This run uses the IHP SG13G2 PDK with a modified .lib file. The gates' delay, capacitance and power values were changed, so the results differ from those of the original IHP SG13G2. The other PDK files (.lef, .gds, wire RC) are unchanged.

$ cat src/rtl/adc_parallel_ctrl_if.sv
// Parallel ADC bus interface: chip select, read/write select, bidirectional data
// (split into input, drive value and drive enable), reset and data-ready.
//   master : controller side (drives cs_n, r_n_w, o_rest_n, adc_data_o/oe)
//   slave  : ADC side (drives drdy_n, adc_data_i)
interface adc_parallel_ctrl_if #(
  parameter int unsigned DATA_W = 16
);
  logic              drdy_n;
  logic [DATA_W-1:0] adc_data_i;
  logic [DATA_W-1:0] adc_data_o;
  logic              adc_data_oe;
  logic              cs_n;
  logic              r_n_w;
  logic              o_rest_n;

  modport master (
    input  drdy_n,
    input  adc_data_i,
    output adc_data_o,
    output adc_data_oe,
    output cs_n,
    output r_n_w,
    output o_rest_n
  );

  modport slave (
    output drdy_n,
    output adc_data_i,
    input  adc_data_o,
    input  adc_data_oe,
    input  cs_n,
    input  r_n_w,
    input  o_rest_n
  );
endinterface

$ cat src/rtl/adc_parallel_ctrl.sv
// Parallel ADC controller. On command it pulses the ADC reset, writes NUM_REGS
// address/value pairs from cfg_table over the parallel bus, waits to settle and
// then captures one sample per drdy_n falling edge into a single-entry output
// register with a ready/valid handshake and a sticky overflow flag.
// Ports:
//   mclk, i_rest_n  : clock, asynchronous active-low reset
//   command         : run request level; dropping it aborts back to idle
//   cfg_table       : pair k at [(2k+2)*DATA_W-1 : 2k*DATA_W], address in upper half
//   adc             : ADC bus (master modport)
//   dout/dout_valid/dout_ready : captured sample stream
//   overflow        : sticky, set when a sample arrives while dout is held
//   busy, cfg_done  : status (not idle / configured and running)
module adc_parallel_ctrl #(
  parameter int unsigned DATA_W       = 16,
  parameter int unsigned NUM_REGS     = 2,
  parameter int unsigned CS_LOW_CYC   = 8,
  parameter int unsigned CS_HIGH_CYC  = 8,
  parameter int unsigned RST_LOW_CYC  = 2,
  parameter int unsigned RST_HIGH_CYC = 3,
  parameter int unsigned SETTLE_CYC   = 6
) (
  input  logic                         mclk,
  input  logic                         i_rest_n,
  input  logic                         command,
  input  logic [NUM_REGS*2*DATA_W-1:0] cfg_table,
  adc_parallel_ctrl_if.master          adc,
  output logic [DATA_W-1:0]            dout,
  output logic                         dout_valid,
  input  logic                         dout_ready,
  output logic                         overflow,
  output logic                         busy,
  output logic                         cfg_done
);

  localparam int unsigned NumWords = 2 * NUM_REGS;
  localparam int unsigned IdxW     = (NumWords > 1) ? $clog2(NumWords) : 1;
  localparam int unsigned CntW     = 16;

  typedef enum logic [2:0] {
    StIdle,
    StRstLo,
    StRstHi,
    StWrAssert,
    StWrGap,
    StSettle,
    StRun
  } state_e;

  state_e            state_q, state_d;
  logic [CntW-1:0]   cnt_q, cnt_d;
  logic [IdxW-1:0]   idx_q, idx_d;
  logic [2:0]        sync_q, sync_d;
  logic              cs_n_q, cs_n_d;
  logic              r_n_w_q, r_n_w_d;
  logic              o_rest_n_q, o_rest_n_d;
  logic              oe_q, oe_d;
  logic [DATA_W-1:0] data_o_q, data_o_d;
  logic [DATA_W-1:0] dout_q, dout_d;
  logic              dout_valid_q, dout_valid_d;
  logic              overflow_q, overflow_d;
  logic              busy_q, busy_d;
  logic              cfg_done_q, cfg_done_d;

  logic              cyc_last;
  logic              drdy_fall;
  logic              capture;
  logic [DATA_W-1:0] words [NumWords];

  // Word 2k is the address (upper half of pair k), word 2k+1 its value.
  for (genvar p = 0; p < NUM_REGS; p++) begin : g_words
    assign words[2*p]   = cfg_table[(2*p+1)*DATA_W +: DATA_W];
    assign words[2*p+1] = cfg_table[(2*p)*DATA_W +: DATA_W];
  end

  // Last cycle of the current timed state.
  always_comb begin
    cyc_last = 1'b0;
    unique case (state_q)
      StRstLo:    cyc_last = (cnt_q == CntW'(RST_LOW_CYC - 1));
      StRstHi:    cyc_last = (cnt_q == CntW'(RST_HIGH_CYC - 1));
      StWrAssert: cyc_last = (cnt_q == CntW'(CS_LOW_CYC - 1));
      StWrGap:    cyc_last = (cnt_q == CntW'(CS_HIGH_CYC - 1));
      StSettle:   cyc_last = (cnt_q == CntW'(SETTLE_CYC - 1));
      default:    cyc_last = 1'b0;
    endcase
  end

  // Next-state logic.
  always_comb begin
    state_d = state_q;
    cnt_d   = cnt_q + CntW'(1);
    idx_d   = idx_q;
    unique case (state_q)
      StIdle: begin
        cnt_d = '0;
        if (command) state_d = StRstLo;
      end
      StRstLo:    if (cyc_last) state_d = StRstHi;
      StRstHi:    if (cyc_last) state_d = StWrAssert;
      StWrAssert: if (cyc_last) state_d = StWrGap;
      StWrGap: begin
        if (cyc_last) begin
          if (idx_q == IdxW'(NumWords - 1)) begin
            state_d = StSettle;
          end else begin
            state_d = StWrAssert;
            idx_d   = idx_q + IdxW'(1);
          end
        end
      end
      StSettle: if (cyc_last) state_d = StRun;
      StRun:    cnt_d = '0;  // untimed; hold the counter rather than let it wrap
      default:  state_d = StIdle;
    endcase

    // Abort from anywhere once the run request is withdrawn.
    if (state_q != StIdle && !command) state_d = StIdle;

    // The word index survives only the assert/gap alternation of the write phase.
    if (state_d != state_q) begin
      cnt_d = '0;
      if (state_d != StWrAssert && state_d != StWrGap) idx_d = '0;
    end
  end

  // Outputs are decoded from the next state so the registered copies line up
  // with the state register.
  always_comb begin
    cs_n_d     = 1'b1;
    r_n_w_d    = 1'b1;
    o_rest_n_d = 1'b1;
    oe_d       = 1'b0;
    data_o_d   = '0;
    busy_d     = (state_d != StIdle);
    cfg_done_d = 1'b0;
    unique case (state_d)
      StRstLo: o_rest_n_d = 1'b0;
      StWrAssert: begin
        cs_n_d   = 1'b0;
        oe_d     = 1'b1;
        data_o_d = words[idx_d];
      end
      StRun: begin
        cs_n_d     = 1'b0;
        r_n_w_d    = 1'b0;
        cfg_done_d = 1'b1;
      end
      default: ;
    endcase
  end

  // drdy_n synchroniser: sync_q[0] stage 1, [1] stage 2, [2] previous stage 2.
  assign sync_d    = {sync_q[1:0], adc.drdy_n};
  assign drdy_fall = sync_q[2] & ~sync_q[1];
  assign capture   = drdy_fall && (state_q == StRun);

  // Single-entry sample buffer with sticky overflow.
  always_comb begin
    dout_d       = dout_q;
    dout_valid_d = dout_valid_q;
    overflow_d   = overflow_q;
    if (capture) begin
      if (!dout_valid_q || dout_ready) begin
        dout_d       = adc.adc_data_i;
        dout_valid_d = 1'b1;
      end else begin
        overflow_d = 1'b1;
      end
    end else if (dout_valid_q && dout_ready) begin
      dout_valid_d = 1'b0;
    end
    if (state_q == StIdle && state_d == StRstLo) overflow_d = 1'b0;
  end

  always_ff @(posedge mclk or negedge i_rest_n) begin
    if (!i_rest_n) begin
      state_q      <= StIdle;
      cnt_q        <= '0;
      idx_q        <= '0;
      sync_q       <= 3'b111;
      cs_n_q       <= 1'b1;
      r_n_w_q      <= 1'b1;
      o_rest_n_q   <= 1'b1;
      oe_q         <= 1'b0;
      data_o_q     <= '0;
      dout_q       <= '0;
      dout_valid_q <= 1'b0;
      overflow_q   <= 1'b0;
      busy_q       <= 1'b0;
      cfg_done_q   <= 1'b0;
    end else begin
      state_q      <= state_d;
      cnt_q        <= cnt_d;
      idx_q        <= idx_d;
      sync_q       <= sync_d;
      cs_n_q       <= cs_n_d;
      r_n_w_q      <= r_n_w_d;
      o_rest_n_q   <= o_rest_n_d;
      oe_q         <= oe_d;
      data_o_q     <= data_o_d;
      dout_q       <= dout_d;
      dout_valid_q <= dout_valid_d;
      overflow_q   <= overflow_d;
      busy_q       <= busy_d;
      cfg_done_q   <= cfg_done_d;
    end
  end

  assign adc.cs_n        = cs_n_q;
  assign adc.r_n_w       = r_n_w_q;
  assign adc.o_rest_n    = o_rest_n_q;
  assign adc.adc_data_oe = oe_q;
  assign adc.adc_data_o  = data_o_q;
  assign dout            = dout_q;
  assign dout_valid      = dout_valid_q;
  assign overflow        = overflow_q;
  assign busy            = busy_q;
  assign cfg_done        = cfg_done_q;

endmodule

$ cat src/flat_wrapper.sv
// flat-port wrapper written by rule: the top's interface ports become plain ports
module adc_parallel_ctrl_flat 
#(
  parameter int unsigned DATA_W       = 16,
  parameter int unsigned NUM_REGS     = 2,
  parameter int unsigned CS_LOW_CYC   = 8,
  parameter int unsigned CS_HIGH_CYC  = 8,
  parameter int unsigned RST_LOW_CYC  = 2,
  parameter int unsigned RST_HIGH_CYC = 3,
  parameter int unsigned SETTLE_CYC   = 6
)
  (mclk, i_rest_n, command, cfg_table, dout, dout_valid, dout_ready, overflow, busy, cfg_done, adc_drdy_n, adc_adc_data_i, adc_adc_data_o, adc_adc_data_oe, adc_cs_n, adc_r_n_w, adc_o_rest_n);
  adc_parallel_ctrl_if #(.DATA_W(DATA_W)) adc_i ();
  input  logic mclk;
  input  logic i_rest_n;
  input  logic command;
  input  logic [NUM_REGS*2*DATA_W-1:0] cfg_table;
  output logic [DATA_W-1:0] dout;
  output logic dout_valid;
  input  logic dout_ready;
  output logic overflow;
  output logic busy;
  output logic cfg_done;
  input wire logic [$bits(adc_i.drdy_n)-1:0] adc_drdy_n;
  input wire logic [$bits(adc_i.adc_data_i)-1:0] adc_adc_data_i;
  output wire logic [$bits(adc_i.adc_data_o)-1:0] adc_adc_data_o;
  output wire logic [$bits(adc_i.adc_data_oe)-1:0] adc_adc_data_oe;
  output wire logic [$bits(adc_i.cs_n)-1:0] adc_cs_n;
  output wire logic [$bits(adc_i.r_n_w)-1:0] adc_r_n_w;
  output wire logic [$bits(adc_i.o_rest_n)-1:0] adc_o_rest_n;
  assign adc_i.drdy_n = adc_drdy_n;
  assign adc_i.adc_data_i = adc_adc_data_i;
  assign adc_adc_data_o = adc_i.adc_data_o;
  assign adc_adc_data_oe = adc_i.adc_data_oe;
  assign adc_cs_n = adc_i.cs_n;
  assign adc_r_n_w = adc_i.r_n_w;
  assign adc_o_rest_n = adc_i.o_rest_n;
  adc_parallel_ctrl #(.DATA_W(DATA_W), .NUM_REGS(NUM_REGS), .CS_LOW_CYC(CS_LOW_CYC), .CS_HIGH_CYC(CS_HIGH_CYC), .RST_LOW_CYC(RST_LOW_CYC), .RST_HIGH_CYC(RST_HIGH_CYC), .SETTLE_CYC(SETTLE_CYC)) u_core (.mclk(mclk), .i_rest_n(i_rest_n), .command(command), .cfg_table(cfg_table), .adc(adc_i), .dout(dout), .dout_valid(dout_valid), .dout_ready(dout_ready), .overflow(overflow), .busy(busy), .cfg_done(cfg_done));
endmodule
$ cat config.mk
export PLATFORM = ihp-sg13g2
export DESIGN_NAME = adc_parallel_ctrl_flat
export DESIGN_NICKNAME = d
export VERILOG_FILES = /design/src/rtl/adc_parallel_ctrl_if.sv /design/src/rtl/adc_parallel_ctrl.sv /design/src/flat_wrapper.sv
export SDC_FILE = /design/constraint.sdc
export NUM_CORES = 1
export LEC_CHECK = 0
export ABC_AREA = 1
export BUFFER_PORTS_ARGS = -buffer_cell sg13g2_buf_2
export CORE_MARGIN = 30
export CORE_UTILIZATION = 52
export DETAILED_ROUTE_END_ITERATION = 8
export LIB_FILES = /design/modified/sg13g2_stdcell_typ_1p20V_25C.lib
export PLACE_DENSITY = 0.82
export SLEW_MARGIN = 20
export SYNTH_ARGS = -nofsm -noshare
export SYNTH_HDL_FRONTEND = slang
export SYNTH_SLANG_ARGS = --single-unit
$ cat constraint.sdc
create_clock -name mclk -period 2.8 [get_ports mclk]
set_input_delay 0.28 -clock mclk [delete_from_list [all_inputs] [get_ports mclk]]
set_output_delay 0.28 -clock mclk [all_outputs]
set_load 0.01 [all_outputs]
$ cat ihp-sg13g2_excerpts/config.mk
# Some lines of ihp-sg13g2/config.mk
# The design's config.mk overrides what is set with ?=.
export DONT_USE_CELLS += \
sg13g2_lgcp_1 \
sg13g2_sighold \
sg13g2_slgcp_1 \
sg13g2_dfrbp_2
export CORE_MARGIN ?= 17.5
export PLACE_DENSITY ?= 0.65
export MIN_ROUTING_LAYER    ?= Metal2
export MAX_ROUTING_LAYER    ?= Metal5
$ cat ihp-sg13g2_excerpts/tech.lef
# Some lines of ihp-sg13g2/lef/sg13g2_tech.lef
LAYER Metal1
  TYPE ROUTING ;
  DIRECTION HORIZONTAL ;
  PITCH 0.42 ;
  WIDTH 0.16 ;
END Metal1
LAYER Metal2
  TYPE ROUTING ;
  DIRECTION VERTICAL ;
  PITCH 0.48 ;
  WIDTH 0.20 ;
END Metal2
LAYER Metal3
  TYPE ROUTING ;
  DIRECTION HORIZONTAL ;
  PITCH 0.42 ;
  WIDTH 0.20 ;
END Metal3
LAYER Metal4
  TYPE ROUTING ;
  DIRECTION VERTICAL ;
  PITCH 0.48 ;
  WIDTH 0.20 ;
END Metal4
LAYER Metal5
  TYPE ROUTING ;
  DIRECTION HORIZONTAL ;
  PITCH 0.42 ;
  WIDTH 0.20 ;
END Metal5
# Some lines of ihp-sg13g2/lef/sg13g2_stdcell.lef
SITE CoreSite
  CLASS CORE ;
  SIZE 0.48 BY 3.78 ;
END CoreSite
$ cat ihp-sg13g2_excerpts/setRC.tcl
# Some lines of ihp-sg13g2/setRC.tcl
# kohm/um and pF/um, for estimates until the routed wires are extracted.
set_layer_rc -layer Metal2 -resistance 2.53519E-03 -capacitance 1.69121E-04
set_layer_rc -layer Metal3 -resistance 1.54329E-03 -capacitance 1.82832E-04
set_layer_rc -layer Metal4 -resistance 6.31424E-04 -capacitance 1.66454E-04
set_layer_rc -layer Metal5 -resistance 6.84051E-04 -capacitance 8.57431E-05
set_wire_rc -signal -resistance 2.07259E-03 -capacitance 1.73072E-04
set_wire_rc -clock -resistance 2.48603E-03 -capacitance 1.44812E-04
$ cat ihp-sg13g2_excerpts/modified/cells.lib
/* modified .lib (not the original values) */
/* Excerpt of the modified library that the flow read. Cells: for some kinds of gate, the type with
   the most instances after synthesis of run 1. It also covers part of the worst setup path after
   layout of run 1. Delay tables are given for some arcs of that path, cut to the rows and columns
   near its slews and loads. Further tables are examples, with their first few index points only.
   Everything else is left out. */
/* /design/modified/sg13g2_stdcell_typ_1p20V_25C.lib (modified) */
library (sg13g2_stdcell_typ_1p20V_25C) {
  delay_model : table_lookup;
  capacitive_load_unit (1,pf);
  leakage_power_unit : "1pW";
  time_unit : "1ns";
  voltage_unit : "1V";
  input_threshold_pct_fall : 50;
  input_threshold_pct_rise : 50;
  nom_voltage : 1.2;
  output_threshold_pct_fall : 50;
  output_threshold_pct_rise : 50;
  slew_lower_threshold_pct_fall : 20;
  slew_lower_threshold_pct_rise : 20;
  slew_upper_threshold_pct_fall : 80;
  slew_upper_threshold_pct_rise : 80;
  power_lut_template (POWER_7x7ds1) {
    variable_1 : input_transition_time;
    variable_2 : total_output_net_capacitance;
  }
  lu_table_template (TIMING_DELAY_7x7ds1) {
    variable_1 : input_net_transition;
    variable_2 : total_output_net_capacitance;
  }
  power_lut_template (passive_POWER_7x1ds1) {
    variable_1 : input_transition_time;
  }
  cell (sg13g2_a21oi_1) {
    area : 9.072;
    cell_leakage_power : 106.464;
    pin (Y) {
      direction : "output";
      function : "!((A1*A2)+B1)";
      timing () {
        related_pin : "A2";
        timing_sense : negative_unate;
        timing_type : combinational;
        cell_fall (TIMING_DELAY_7x7ds1) {
          index_1 ("0.0186, 0.0966");
          index_2 ("0.001, 0.0234");
          values ( \
            "0.0476618, 0.150685", \
            "0.0790525, 0.191385" \
          );
        }
      }
    }
    pin (A1) {
      direction : "input";
      capacitance : 0.00244128;
      rise_capacitance : 0.0024186;
      fall_capacitance : 0.00246396;
    }
    pin (A2) {
      direction : "input";
      capacitance : 0.00247009;
      rise_capacitance : 0.00250761;
      fall_capacitance : 0.00243256;
    }
    pin (B1) {
      direction : "input";
      capacitance : 0.00233141;
      rise_capacitance : 0.00238853;
      fall_capacitance : 0.00227431;
    }
  }
  cell (sg13g2_and2_1) {
    area : 9.072;
    cell_leakage_power : 165.132;
    pin (X) {
      direction : "output";
      function : "(A*B)";
      timing () {
        related_pin : "A";
        timing_sense : positive_unate;
        timing_type : combinational;
        cell_rise (TIMING_DELAY_7x7ds1) {
          index_1 ("0.0186, 0.0966, 0.174");
          index_2 ("0.001, 0.0234");
          values ( \
            "0.0689494, 0.140485", \
            "0.102427, 0.174975", \
            "0.124395, 0.197803" \
          );
        }
      }
    }
    pin (A) {
      direction : "input";
      capacitance : 0.00274596;
      rise_capacitance : 0.00274792;
      fall_capacitance : 0.002744;
    }
    pin (B) {
      direction : "input";
      capacitance : 0.00273901;
      rise_capacitance : 0.00279666;
      fall_capacitance : 0.00268136;
    }
  }
  cell (sg13g2_buf_1) {
    area : 7.2576;
    pin (X) {
      direction : "output";
      function : "A";
      timing () {
        related_pin : "A";
        timing_sense : positive_unate;
        timing_type : combinational;
        cell_rise (TIMING_DELAY_7x7ds1) {
          index_1 ("0.0186, 0.0966, 0.174");
          index_2 ("0.001, 0.0234");
          values ( \
            "0.0745514, 0.172973", \
            "0.124461, 0.223842", \
            "0.155682, 0.256168" \
          );
        }
      }
    }
    pin (A) {
      direction : "input";
      capacitance : 0.00248973;
      rise_capacitance : 0.002522;
      fall_capacitance : 0.00245746;
    }
  }
  cell (sg13g2_buf_8) {
    area : 23.5872;
    cell_leakage_power : 720.398;
    pin (X) {
      direction : "output";
      function : "A";
    }
    pin (A) {
      direction : "input";
      capacitance : 0.00942236;
      rise_capacitance : 0.00957974;
      fall_capacitance : 0.00926499;
    }
  }
  cell (sg13g2_dfrbpq_1) {
    area : 48.9888;
    cell_leakage_power : 602.409;
    pin (Q) {
      direction : "output";
      function : "IQ";
    }
    pin (CLK) {
      direction : "input";
      capacitance : 0.00229883;
      rise_capacitance : 0.00246456;
      fall_capacitance : 0.00210549;
      internal_power () {
        rise_power (passive_POWER_7x1ds1) {
          index_1 ("0.0186, 0.0966, 0.174");
          values ( \
            "0.0058548, 0.00565007, 0.00566406" \
          );
        }
      }
    }
    pin (D) {
      direction : "input";
      capacitance : 0.00117828;
      rise_capacitance : 0.00116991;
      fall_capacitance : 0.00118667;
    }
    pin (RESET_B) {
      direction : "input";
      capacitance : 0.00422193;
      rise_capacitance : 0.00423017;
      fall_capacitance : 0.00421506;
    }
    ff (IQ,IQN) {
      clear : "RESET_B'";
      clocked_on : "CLK";
      next_state : "D";
    }
  }
  cell (sg13g2_dfrbpq_2) {
    area : 50.8032;
    pin (Q) {
      direction : "output";
      function : "IQ";
      timing () {
        related_pin : "CLK";
        timing_sense : non_unate;
        timing_type : rising_edge;
        cell_rise (TIMING_DELAY_7x7ds1) {
          index_1 ("0.0186, 0.0966");
          index_2 ("0.001, 0.0468");
          values ( \
            "0.155755, 0.222498", \
            "0.190676, 0.25741" \
          );
        }
      }
    }
    pin (CLK) {
      direction : "input";
      capacitance : 0.00230662;
      rise_capacitance : 0.00247263;
      fall_capacitance : 0.00211294;
    }
    pin (D) {
      direction : "input";
      capacitance : 0.00118132;
      rise_capacitance : 0.00117306;
      fall_capacitance : 0.00118959;
    }
    pin (RESET_B) {
      direction : "input";
      capacitance : 0.0042585;
      rise_capacitance : 0.0042671;
      fall_capacitance : 0.00425133;
    }
    ff (IQ,IQN) {
      clear : "RESET_B'";
      clocked_on : "CLK";
      next_state : "D";
    }
  }
  cell (sg13g2_inv_1) {
    area : 5.4432;
    cell_leakage_power : 59.853;
    pin (Y) {
      direction : "output";
      function : "!(A)";
    }
    pin (A) {
      direction : "input";
      capacitance : 0.00229396;
      rise_capacitance : 0.00233536;
      fall_capacitance : 0.00225257;
    }
  }
  cell (sg13g2_inv_2) {
    area : 7.2576;
    pin (Y) {
      direction : "output";
      function : "!(A)";
      timing () {
        related_pin : "A";
        timing_sense : negative_unate;
        timing_type : combinational;
        cell_rise (TIMING_DELAY_7x7ds1) {
          index_1 ("0.174, 0.3294");
          index_2 ("0.001, 0.0468");
          values ( \
            "0.0566173, 0.219344", \
            "0.0691498, 0.290559" \
          );
        }
      }
    }
    pin (A) {
      direction : "input";
      capacitance : 0.0045399;
      rise_capacitance : 0.00462112;
      fall_capacitance : 0.00445868;
    }
  }
  cell (sg13g2_mux2_1) {
    area : 18.144;
    cell_leakage_power : 280.826;
    pin (X) {
      direction : "output";
      function : "(!S*A0)+(S*A1)";
      timing () {
        related_pin : "A0";
        timing_sense : positive_unate;
        timing_type : combinational;
        cell_rise (TIMING_DELAY_7x7ds1) {
          index_1 ("0.0186, 0.0966, 0.174");
          index_2 ("0.001, 0.0234");
          values ( \
            "0.0730967, 0.138437", \
            "0.105955, 0.171603", \
            "0.128315, 0.194789" \
          );
        }
      }
      internal_power () {
        related_pin : "S";
        rise_power (POWER_7x7ds1) {
          index_1 ("0.0186, 0.0966, 0.174");
          index_2 ("0.001, 0.0234, 0.039");
          values ( \
            "0.00608144, 0.00633644, 0.00635486", \
            "0.00602024, 0.00626231, 0.00630144", \
            "0.00599933, 0.00619397, 0.00623524" \
          );
        }
      }
    }
    pin (A0) {
      direction : "input";
      capacitance : 0.00239127;
      rise_capacitance : 0.00242779;
      fall_capacitance : 0.00235475;
    }
    pin (A1) {
      direction : "input";
      capacitance : 0.00248076;
      rise_capacitance : 0.00251713;
      fall_capacitance : 0.0024444;
    }
    pin (S) {
      direction : "input";
      capacitance : 0.00434327;
      rise_capacitance : 0.00438307;
      fall_capacitance : 0.00430347;
    }
  }
  cell (sg13g2_nand2_1) {
    area : 7.2576;
    cell_leakage_power : 81.2456;
    pin (Y) {
      direction : "output";
      function : "!(A*B)";
      internal_power () {
        related_pin : "B";
        rise_power (POWER_7x7ds1) {
          index_1 ("0.0186, 0.0966, 0.174");
          index_2 ("0.001, 0.0234");
          values ( \
            "0.00164961, 0.00177438", \
            "0.0015206, 0.00165926", \
            "0.00161898, 0.00160711" \
          );
        }
      }
    }
    pin (A) {
      direction : "input";
      capacitance : 0.00268391;
      rise_capacitance : 0.00272271;
      fall_capacitance : 0.00264512;
    }
    pin (B) {
      direction : "input";
      capacitance : 0.00276965;
      rise_capacitance : 0.00287931;
      fall_capacitance : 0.00265999;
    }
  }
  cell (sg13g2_nand2_2) {
    area : 10.8864;
    pin (Y) {
      direction : "output";
      function : "!(A*B)";
      timing () {
        related_pin : "B";
        timing_sense : negative_unate;
        timing_type : combinational;
        cell_fall (TIMING_DELAY_7x7ds1) {
          index_1 ("0.0186, 0.0966");
          index_2 ("0.001, 0.0468");
          values ( \
            "0.0432663, 0.171809", \
            "0.0739886, 0.219497" \
          );
        }
      }
    }
    pin (A) {
      direction : "input";
      capacitance : 0.00520021;
      rise_capacitance : 0.00528632;
      fall_capacitance : 0.0051141;
    }
    pin (B) {
      direction : "input";
      capacitance : 0.00531321;
      rise_capacitance : 0.00553565;
      fall_capacitance : 0.00509077;
    }
  }
  cell (sg13g2_nor2_1) {
    area : 7.2576;
    cell_leakage_power : 58.8757;
    pin (Y) {
      direction : "output";
      function : "!(A+B)";
      timing () {
        related_pin : "A";
        timing_sense : negative_unate;
        timing_type : combinational;
        cell_fall (TIMING_DELAY_7x7ds1) {
          index_1 ("0.0186, 0.0966, 0.174, 0.3294");
          index_2 ("0.001, 0.0234");
          values ( \
            "0.0306793, 0.0935246", \
            "0.0627528, 0.150361", \
            "0.0811457, 0.193547", \
            "0.105763, 0.258701" \
          );
        }
      }
    }
    pin (A) {
      direction : "input";
      capacitance : 0.00349678;
      rise_capacitance : 0.00346401;
      fall_capacitance : 0.00352956;
    }
    pin (B) {
      direction : "input";
      capacitance : 0.00335692;
      rise_capacitance : 0.00344169;
      fall_capacitance : 0.00327214;
    }
  }
  cell (sg13g2_o21ai_1) {
    area : 9.072;
    cell_leakage_power : 79.7832;
    pin (Y) {
      direction : "output";
      function : "!((A1+A2)*B1)";
      timing () {
        related_pin : "A1";
        timing_sense : negative_unate;
        timing_type : combinational;
        cell_rise (TIMING_DELAY_7x7ds1) {
          index_1 ("0.0186, 0.0966, 0.174");
          index_2 ("0.001, 0.0234");
          values ( \
            "0.0795414, 0.266116", \
            "0.113464, 0.304678", \
            "0.135522, 0.33768" \
          );
        }
      }
    }
    pin (A1) {
      direction : "input";
      capacitance : 0.00374242;
      rise_capacitance : 0.00384524;
      fall_capacitance : 0.0036396;
    }
    pin (A2) {
      direction : "input";
      capacitance : 0.00370807;
      rise_capacitance : 0.00391557;
      fall_capacitance : 0.00350056;
    }
    pin (B1) {
      direction : "input";
      capacitance : 0.00356269;
      rise_capacitance : 0.00366258;
      fall_capacitance : 0.0034628;
    }
  }
  cell (sg13g2_or3_1) {
    area : 12.7008;
    cell_leakage_power : 81.6884;
    pin (X) {
      direction : "output";
      function : "(A+B+C)";
      timing () {
        related_pin : "A";
        timing_sense : positive_unate;
        timing_type : combinational;
        cell_rise (TIMING_DELAY_7x7ds1) {
          index_1 ("0.0186, 0.0966, 0.174");
          index_2 ("0.001, 0.0234");
          values ( \
            "0.0600375, 0.122943", \
            "0.0980611, 0.161334", \
            "0.123912, 0.1882" \
          );
        }
      }
    }
    pin (A) {
      direction : "input";
      capacitance : 0.0022051;
      rise_capacitance : 0.00221409;
      fall_capacitance : 0.00219611;
    }
    pin (B) {
      direction : "input";
      capacitance : 0.00214849;
      rise_capacitance : 0.00217972;
      fall_capacitance : 0.00211725;
    }
    pin (C) {
      direction : "input";
      capacitance : 0.00204262;
      rise_capacitance : 0.00212448;
      fall_capacitance : 0.00196076;
    }
  }
  cell (sg13g2_xnor2_1) {
    area : 14.5152;
    cell_leakage_power : 185.029;
    pin (Y) {
      direction : "output";
      function : "!(A^B)";
      timing () {
        related_pin : "B";
        timing_sense : non_unate;
        timing_type : combinational;
        cell_fall (TIMING_DELAY_7x7ds1) {
          index_1 ("0.0966, 0.174, 0.3294");
          index_2 ("0.001, 0.0234");
          values ( \
            "0.0628035, 0.161417", \
            "0.0774903, 0.190354", \
            "0.0964429, 0.238107" \
          );
        }
      }
    }
    pin (A) {
      direction : "input";
      capacitance : 0.00505961;
      rise_capacitance : 0.00508948;
      fall_capacitance : 0.00502974;
    }
    pin (B) {
      direction : "input";
      capacitance : 0.00457948;
      rise_capacitance : 0.00459865;
      fall_capacitance : 0.00456031;
    }
  }
}
Results with the modified .lib:
Cells and area after synthesis of run 1, for the excerpt's cell types
{"cell": "dfrbpq_1", "count": 64, "total_area_um2": 3135.3}
{"cell": "inv_1", "count": 50, "total_area_um2": 272.2}
{"cell": "nand2_1", "count": 38, "total_area_um2": 275.8}
{"cell": "nand2_2", "count": 37, "total_area_um2": 402.8}
{"cell": "a21oi_1", "count": 27, "total_area_um2": 244.9}
{"cell": "nor2_1", "count": 27, "total_area_um2": 196.0}
{"cell": "mux2_1", "count": 16, "total_area_um2": 290.3}
{"cell": "inv_2", "count": 14, "total_area_um2": 101.6}
{"cell": "buf_8", "count": 7, "total_area_um2": 165.1}
{"cell": "xnor2_1", "count": 4, "total_area_um2": 58.1}
{"cell": "o21ai_1", "count": 3, "total_area_um2": 27.2}
{"cell": "buf_1", "count": 2, "total_area_um2": 14.5}
{"cell": "or3_1", "count": 1, "total_area_um2": 12.7}
{"cell": "and2_1", "count": 1, "total_area_um2": 9.1}
{"cell": "types not in the excerpt (14)", "count": 105, "total_area_um2": 1166.7}
{"cell": "total", "count": 396, "total_area_um2": 6372.2}

Slew, load and delay along the final worst setup path of run 1
With extracted wires. A load is pins plus wire; the timer also models wire resistance, so a delay can differ from the table's value at that load.
{"block": "layout_path_start", "kind": "register -> register", "launch_clock_arrival_ns": 0.5389}
{"cell": "dfrbpq_2", "pins": "CLK->Q", "edges": "rise->rise", "wire_delay_in_ns": 0.0000, "in_slew_ns": 0.0536, "fanout": 6, "load_cap_pF": 0.0289, "cell_delay_ns": 0.2118}
{"cell": "buf_1", "pins": "A->X", "edges": "rise->rise", "wire_delay_in_ns": 0.0004, "in_slew_ns": 0.0648, "fanout": 2, "load_cap_pF": 0.0169, "cell_delay_ns": 0.1741}
{"cell": "nor2_1", "pins": "A->Y", "edges": "rise->fall", "wire_delay_in_ns": 0.0002, "in_slew_ns": 0.1154, "fanout": 2, "load_cap_pF": 0.0124, "cell_delay_ns": 0.1146}
{"cell": "nor2_2", "pins": "B->Y", "edges": "fall->rise", "wire_delay_in_ns": 0.0001, "in_slew_ns": 0.0790, "fanout": 2, "load_cap_pF": 0.0094, "cell_delay_ns": 0.0934}
{"cell": "xor2_1", "pins": "B->X", "edges": "rise->rise", "wire_delay_in_ns": 0.0001, "in_slew_ns": 0.0782, "fanout": 2, "load_cap_pF": 0.0083, "cell_delay_ns": 0.1312}
{"cell": "nand3_1", "pins": "A->Y", "edges": "rise->fall", "wire_delay_in_ns": 0.0001, "in_slew_ns": 0.0886, "fanout": 4, "load_cap_pF": 0.0186, "cell_delay_ns": 0.2347}
{"cell": "inv_2", "pins": "A->Y", "edges": "fall->rise", "wire_delay_in_ns": 0.0001, "in_slew_ns": 0.2277, "fanout": 3, "load_cap_pF": 0.0113, "cell_delay_ns": 0.1022}
{"cell": "nand2b_1", "pins": "B->Y", "edges": "rise->fall", "wire_delay_in_ns": 0.0001, "in_slew_ns": 0.0838, "fanout": 2, "load_cap_pF": 0.0104, "cell_delay_ns": 0.1308}
{"cell": "nand2_1", "pins": "A->Y", "edges": "fall->rise", "wire_delay_in_ns": 0.0001, "in_slew_ns": 0.0988, "fanout": 1, "load_cap_pF": 0.0036, "cell_delay_ns": 0.0698}
{"cell": "nand2_1", "pins": "B->Y", "edges": "rise->fall", "wire_delay_in_ns": 0.0000, "in_slew_ns": 0.0525, "fanout": 1, "load_cap_pF": 0.0063, "cell_delay_ns": 0.0891}
{"cell": "a21oi_2", "pins": "A1->Y", "edges": "fall->rise", "wire_delay_in_ns": 0.0001, "in_slew_ns": 0.0767, "fanout": 5, "load_cap_pF": 0.0167, "cell_delay_ns": 0.1194}
{"cell": "xnor2_1", "pins": "B->Y", "edges": "rise->fall", "wire_delay_in_ns": 0.0002, "in_slew_ns": 0.1175, "fanout": 1, "load_cap_pF": 0.0057, "cell_delay_ns": 0.0883}
{"cell": "a21oi_2", "pins": "B1->Y", "edges": "fall->rise", "wire_delay_in_ns": 0.0000, "in_slew_ns": 0.0504, "fanout": 2, "load_cap_pF": 0.0122, "cell_delay_ns": 0.0929}
{"cell": "nand2_2", "pins": "B->Y", "edges": "rise->fall", "wire_delay_in_ns": 0.0001, "in_slew_ns": 0.0852, "fanout": 3, "load_cap_pF": 0.0178, "cell_delay_ns": 0.1218}
{"cell": "a21oi_2", "pins": "A2->Y", "edges": "fall->rise", "wire_delay_in_ns": 0.0003, "in_slew_ns": 0.1003, "fanout": 6, "load_cap_pF": 0.0400, "cell_delay_ns": 0.2167}
{"cell": "buf_8", "pins": "A->X", "edges": "rise->rise", "wire_delay_in_ns": 0.0006, "in_slew_ns": 0.2228, "fanout": 6, "load_cap_pF": 0.0341, "cell_delay_ns": 0.2146}
{"cell": "buf_2", "pins": "A->X", "edges": "rise->rise", "wire_delay_in_ns": 0.0004, "in_slew_ns": 0.0578, "fanout": 2, "load_cap_pF": 0.0149, "cell_delay_ns": 0.1445}
{"cell": "nand2_2", "pins": "A->Y", "edges": "rise->fall", "wire_delay_in_ns": 0.0002, "in_slew_ns": 0.0629, "fanout": 1, "load_cap_pF": 0.0060, "cell_delay_ns": 0.0669}
{"cell": "nand3_1", "pins": "A->Y", "edges": "fall->rise", "wire_delay_in_ns": 0.0000, "in_slew_ns": 0.0483, "fanout": 1, "load_cap_pF": 0.0051, "cell_delay_ns": 0.0616}
{"cell": "a21oi_1", "pins": "A2->Y", "edges": "rise->fall", "wire_delay_in_ns": 0.0001, "in_slew_ns": 0.0637, "fanout": 1, "load_cap_pF": 0.0025, "cell_delay_ns": 0.0729}
{"block": "layout_path_end", "t_arrival_ns": 3.0937, "required_time_ns": 3.2294, "path_slack_ns": 0.1357}

Results with the modified .lib:
==> flow_metrics.env, run 1 <==
export IMPL_synth_compound_area_share=0.07916
export IMPL_clk_pin_slew_ps=50
export IMPL_cts_root_buf="buf_4"
export IMPL_clk_latency_ps=540
export IMPL_coreArea_um2=12100
export IMPL_final_cells=585
export IMPL_synth_area_mux_share=0.04556
export IMPL_grt_overflow_total=0
export IMPL_r2r_setup_slack_ps=140
export IMPL_synth_cells=396
export IMPL_critPathKind="reg2reg"
export IMPL_ys_top_cells_by_count="dfrbpq_1, inv_1, nand2_1"
export IMPL_io_buffers=124
export IMPL_dpl_hpwl_mm=12.28
export IMPL_die_area_um2=29140
export IMPL_setup_viol=0
export IMPL_cts_htree_levels=4
export IMPL_clock_sinks=64
export IMPL_whs_ps=42.88
export IMPL_crit_slowest_cell="nand3_1"
export IMPL_hold_viol=0
export IMPL_wl_per_cell_um=25.90
export IMPL_die_width_um=170.7
export IMPL_synth_seq_area_share=0.4920
export IMPL_synth_largest_area_cell="dfrbpq_1"
export IMPL_clock_skew_ps=4.187
export IMPL_die_h_um=170.7
export IMPL_drt_metal2_wl_mm=8.143
export IMPL_start_kind="flip-flop"
export IMPL_relSlewSlack=0.8772
export IMPL_synth_nets=481
export IMPL_pin_count=125
export IMPL_worstSetupEndpointType="flip-flop"
export IMPL_worst_slack_ps=135.7
export IMPL_synth_seq_cells=64
export IMPL_antenna_found_initial=0
export IMPL_design_area_um2=8383
export IMPL_violations="fanout limit"
export IMPL_critical_path_cell_chain="buf_1 -> nor2_1 -> nor2_2 -> xor2_1 -> nand3_1 -> inv_2 -> nand2b_1 -> nand2_1 -> nand2_1 -> a21oi_2 -> xnor2_1 -> a21oi_2 -> nand2_2 -> a21oi_2 -> buf_8 -> buf_2 -> nand2_2 -> nand3_1 -> a21oi_1"
export IMPL_grt_pass1_wl_mm=22.13
export IMPL_wl_metal4_um=240
export IMPL_cts_tree="done"
export IMPL_vias_per_cell=5.332
export IMPL_worstMarginPinSlew_ps=307.9
export IMPL_wl_metal3_mm=6.767
export IMPL_cpPeakStageDelay_ps=230
export IMPL_insertedDiodeCount=0
export IMPL_tapCellCount=0
export IMPL_synthSimpleGateAreaFrac=0.2742
export IMPL_num_rows=29
export IMPL_pre_cts_slack_ps=-14.42
export IMPL_placed_cell_area_um2=7508
export IMPL_hp_class="in2async"
export IMPL_peakVddDrop_v=0.003116
export IMPL_highest_layer="Metal4"
export IMPL_status="complete, but fails checks"
export IMPL_grt_max_degree=17
export IMPL_timing_final_crit_share=0.9515
export IMPL_start_util=0.5265
export IMPL_max_freq_mhz=375.3
export IMPL_post_route_min_period_ps=2664
export IMPL_synth_comb_area_leader="simple AND/OR/NAND/NOR gates"
export IMPL_firstDrtPassIters=4
export IMPL_leakage_uw=0.2568
export IMPL_ys_warn_count=1
export IMPL_syn_area_um2=6372
export IMPL_fin_nets=672
export IMPL_required_ps=3230
export IMPL_regToRegStartpoint="u_core.state_q[2]$_DFF_PN0_"
export IMPL_ys_types=28
export IMPL_drive_above_1_share=0.4239
export IMPL_synth_top_cell_area_share=0.4920
export IMPL_grt_pass1_vias=3213
export IMPL_fanout_violations=1
export IMPL_numCtsBuffers=17
export IMPL_num_vias=3119
export IMPL_remaining_drc_errors=0
export IMPL_cpMostUsedCell="a21oi_2"
export IMPL_drt_total_wl_mm=15.15
export IMPL_maxSlewViolCount=0
export IMPL_worstPathMaxFanout=6
export IMPL_synth_area_leaders="dfrbpq_1, nand2_2, mux2_1, nand2_1, inv_1"
export IMPL_reg2reg_to="u_core.adc.adc_data_o[10]$_DFF_PN0_"
export IMPL_antenna_left=0
export IMPL_dp_cells=538
export IMPL_grt_usage=0.06914
export IMPL_cp_data_arrival_time_ps=3090
export IMPL_avgSynthCellArea_um2=16.09
export IMPL_synth_top_flop_cell="dfrbpq_1"
export IMPL_drt_initial_drc_count=168
export IMPL_synthXorXnorAreaFrac=0.01367
export IMPL_gp_congestion=0.5918
export IMPL_area_growth_syn_to_layout_pct=31.55
export IMPL_cts_buffer_depth=2
export IMPL_powerDensity_nw_per_um2=223.7
export IMPL_reg2reg_depth=19
export IMPL_synth_most_common_cell="dfrbpq_1"
export IMPL_maxCapViolCount=0
worst max-delay path by stage:
stage                           startpoint  slack, ps                                  end
2_1_floorplan  u_core.state_q[2]$_DFF_PN0_        610  u_core.adc.adc_data_o[12]$_DFF_PN0_
3_3_place_gp   u_core.state_q[2]$_DFF_PN0_        230  u_core.adc.adc_data_o[11]$_DFF_PN0_
3_5_place_dp   u_core.state_q[2]$_DFF_PN0_        -10  u_core.adc.adc_data_o[10]$_DFF_PN0_
4_1_cts        u_core.state_q[2]$_DFF_PN0_          4  u_core.adc.adc_data_o[10]$_DFF_PN0_
5_1_grt        u_core.state_q[2]$_DFF_PN0_        -30   u_core.adc.adc_data_o[7]$_DFF_PN0_
6_report       u_core.state_q[2]$_DFF_PN0_        140  u_core.adc.adc_data_o[10]$_DFF_PN0_
registers in the layout, summed over array words and instances, names as in the netlist:
name	cells
u_core.adc.adc_data_o	16
u_core.adc.adc_data_oe	1
u_core.adc.cs_n	1
u_core.adc.o_rest_n	1
u_core.adc.r_n_w	1
u_core.busy	1
u_core.cfg_done	1
u_core.cnt_q	16
u_core.dout	16
u_core.dout_valid	1
u_core.idx_q	2
u_core.overflow	1
u_core.state_q	3
u_core.sync_q	3
worst max-delay path: cells and delay by family (launching register included):
| family | cells | cell delay (ps) |
|---|---|---|
| AO/OA/AOI/OAI | 4 | 500 |
| XOR/XNOR | 2 | 220 |
| buffers and inverters | 4 | 620 |
| flip-flops | 1 | 210 |
| AND/OR/NAND/NOR | 9 | 970 |
metal layers:
layer | vias up | GRT usage
Metal1 | 1665 | -
Metal2 | 1401 | 0.1711
Metal3 | 53 | 0.1116
Metal4 | 0 | 0.0003097
Metal5 | - | 0
report_power, final:
part | total [µW] | internal, µW | switching, µW
Sequential | 743 | 710 | 33.4
Combinational | 471 | 183 | 289
Clock | 661 | 432 | 228
stage by stage:
step                      utilization  total power [µW]  setup TNS, ps
after floorplan                     -              1020              0
after CTS                      0.6775              1871              0
final                          0.6927              1875              0
after detailed placement       0.6204              1187         -24.90
after global routing           0.6927              1977         -40.02
after global placement         0.6204              1169              0
cells in the final DEF, fill, tap and decap left out:
cell,count
a21oi_2,17
xor2_1,2
buf_2,129
inv_2,14
dfrbpq_1,61
dfrbpq_2,3
nand2b_2,16
nand3_1,19
or3_1,1
inv_4,2
nand2_2,37
and2_1,1
xnor2_1,4
buf_8,20
nor2_2,4
buf_1,30
inv_1,50
o21ai_1,3
mux2_1,16
nor2b_1,1
nand2_1,38
nor3_2,1
buf_4,4
nor2b_2,1
nand2b_1,22
a21oi_1,26
nand4_1,1
dlygate4sd3_1,18
nor3_1,17
nor2_1,27
layout make-up:
cell class,count,area [µm²]
fill,567,3720
sequential,64,3141
multi-input combinational,254,2635
timing repair buffer,184,1820
inverter,66,395.5
clock buffer,17,391.9
cells by family after synthesis:
kind of cell / Yosys count
compound gates: 46
xor+xnor: 6
buf+inv: 78
flops: 64
mux: 16
simple gates: 186
timing repair:
action / 4_1_cts / 5_1_grt
setup endpoints to repair: 3 / 28
gates cloned: 0 / 0
resized for setup: 1 / 22
hold endpoints to repair: 18 / 0
pin swaps: 0 / 4
setup buffers: 0 / 12
hold buffers: 18 / 0
No activity file was read; power rests on OpenSTA's default activity.
==> inputs of run 2 (changes only) <==
==> constraint.sdc (replaced) <==
create_clock -name mclk -period 2.9 [get_ports mclk]
set_input_delay 0.29 -clock mclk [delete_from_list [all_inputs] [get_ports mclk]]
set_output_delay 0.29 -clock mclk [all_outputs]
set_load 0.01 [all_outputs]
Results with the modified .lib:
==> flow_metrics.env, run 2 (same netlist as run 1, synthesis figures left out) <==
export IMPL_design_area_um2=8295
export IMPL_status="complete, but fails checks"
export IMPL_cts_buffer_depth=2
export IMPL_cts_tree="done"
export IMPL_grt_overflow_total=0
export IMPL_vias_per_cell=5.413
export IMPL_gp_congestion=0.6044
export IMPL_peakVddDrop_v=0.008296
export IMPL_drt_initial_drc_count=212
export IMPL_highest_layer="Metal4"
export IMPL_wl_metal4_um=159
export IMPL_grt_usage=0.06911
export IMPL_antenna_found_initial=0
export IMPL_antenna_left=0
export IMPL_timing_final_crit_share=0.9223
export IMPL_final_cells=581
export IMPL_die_h_um=170.7
export IMPL_start_util=0.5265
export IMPL_clk_latency_ps=540
export IMPL_cts_htree_levels=4
export IMPL_grt_max_degree=17
export IMPL_numCtsBuffers=17
export IMPL_io_buffers=124
export IMPL_tapCellCount=0
export IMPL_fanout_violations=1
export IMPL_grt_pass1_wl_mm=22.08
export IMPL_hp_class="in2async"
export IMPL_die_area_um2=29140
export IMPL_start_kind="flip-flop"
export IMPL_cts_root_buf="buf_4"
export IMPL_pin_count=125
export IMPL_drt_total_wl_mm=15.23
export IMPL_cp_data_arrival_time_ps=3100
export IMPL_final_common_cell="buf_2"
export IMPL_clk_pin_slew_ps=50
export IMPL_area_growth_syn_to_layout_pct=30.18
export IMPL_worstSetupEndpointType="flip-flop"
export IMPL_clock_skew_ps=3.667
export IMPL_firstDrtPassIters=4
export IMPL_final_cell_mix="buf_2, dfrbpq_1, inv_1, nand2_1, nand2_2"
export IMPL_hold_viol=0
export IMPL_dp_cells=537
export IMPL_placed_cell_area_um2=7517
export IMPL_coreArea_um2=12100
export IMPL_die_width_um=170.7
export IMPL_maxCapViolCount=0
export IMPL_maxSlewViolCount=0
export IMPL_clock_sinks=64
export IMPL_leakage_uw=0.2588
export IMPL_drt_metal2_wl_mm=8.282
export IMPL_fin_nets=668
export IMPL_num_rows=29
export IMPL_insertedDiodeCount=0
export IMPL_post_route_min_period_ps=2675
export IMPL_setup_viol=0
export IMPL_grt_pass1_vias=3258
export IMPL_required_ps=3320
export IMPL_whs_ps=49.06
export IMPL_wl_per_cell_um=26.21
export IMPL_relSlewSlack=0.8793
export IMPL_worstMarginPinSlew_ps=302.6
export IMPL_fillers=573
export IMPL_worstPathMaxFanout=7
export IMPL_remaining_drc_errors=0
export IMPL_critPathKind="reg2reg"
export IMPL_powerDensity_nw_per_um2=217.3
export IMPL_wl_metal3_mm=6.787
export IMPL_dpl_hpwl_mm=12.17
export IMPL_num_vias=3145
export IMPL_max_freq_mhz=373.9
export IMPL_violations="fanout limit"
export IMPL_setup_tns_ps=0
export IMPL_drive_above_1_share=0.4251
[run 2: changes by cell type in the layout (fill, tap and decap cells not counted)]
cell | previous run | this run
buf_1 | 30 | 27
buf_2 | 129 | 132
buf_8 | 20 | 17
a21oi_1 | 26 | 27
a21oi_2 | 17 | 16
dlygate4sd3_1 | 18 | 17
[run 2: area by class of cell]
class	instances	area [µm²]	share of cell area
Timing Repair Buffer	180	1738	0.2095
Inverter	66	395.5	0.04768
Clock buffer	17	391.9	0.04724
Sequential cell	64	3141	0.3786
Multi-Input combinational cell	254	2629	0.3169
[run 2: worst paths after layout]
kind,endpoint,from,slack (ps),depth (start not counted)
worst max-delay path,u_core.adc.adc_data_o[3]$_DFF_PN0_,u_core.state_q[2]$_DFF_PN0_,230,19
min in group mclk,u_core.overflow$_DFFE_PN0P_,command,60,4
worst min-delay path,u_core.cnt_q[12]$_DFF_PN0_,i_rest_n,50,1
max in group asynchronous,u_core.dout[1]$_DFFE_PN0P_,i_rest_n,1930,4
worst max register to register,u_core.adc.adc_data_o[3]$_DFF_PN0_,u_core.state_q[2]$_DFF_PN0_,230,19
worst min register to register,u_core.sync_q[1]$_DFF_PN1_,u_core.sync_q[0]$_DFF_PN1_,190,0
[run 2: worst max-delay path: stages (launching register included)]
cell      delay (ps)
dfrbpq_2         220
inv_2             70
nor3_2           190
nor2_2           100
xor2_1           110
nand3_1          220
inv_2            110
nand2b_1         110
nand2_1           80
nand2_1          110
a21oi_2          150
xnor2_1          100
a21oi_2           90
nand2_2          110
a21oi_2          190
buf_8            180
buf_1            190
a21oi_1           70
nand2_1           70
a21oi_1           80
[run 2: per-stage QoR]
step                        util  total power, µW  worst slack (ps)
after floorplan                -            985.3             711.3
after global routing      0.6855             1903            -33.96
after CTS                 0.6765             1800             98.38
after global placement    0.6211             1130             278.9
final                     0.6855             1803             225.3
after detailed placement  0.6211             1147             135.9
[run 2: timing repair]
action                                 4_1_cts  5_1_grt
hold buffers                                17        0
setup buffers                                0       10
endpoints found under the hold margin       17        0
resized for setup                            0       14
setup endpoints to repair                    0       20
[run 2: where the power goes]
part	internal [µW]	switching [µW]
registers	685	33.7
clock network	418	218
logic	172	276
total	1270	528
[run 2: metal layers]
| layer | global-route usage | up-vias |
|---|---|---|
| Metal5 | 0 | - |
| Metal3 | 0.1098 | 36 |
| Metal4 | 0 | 0 |
| Metal2 | 0.1736 | 1451 |
| Metal1 | - | 1658 |
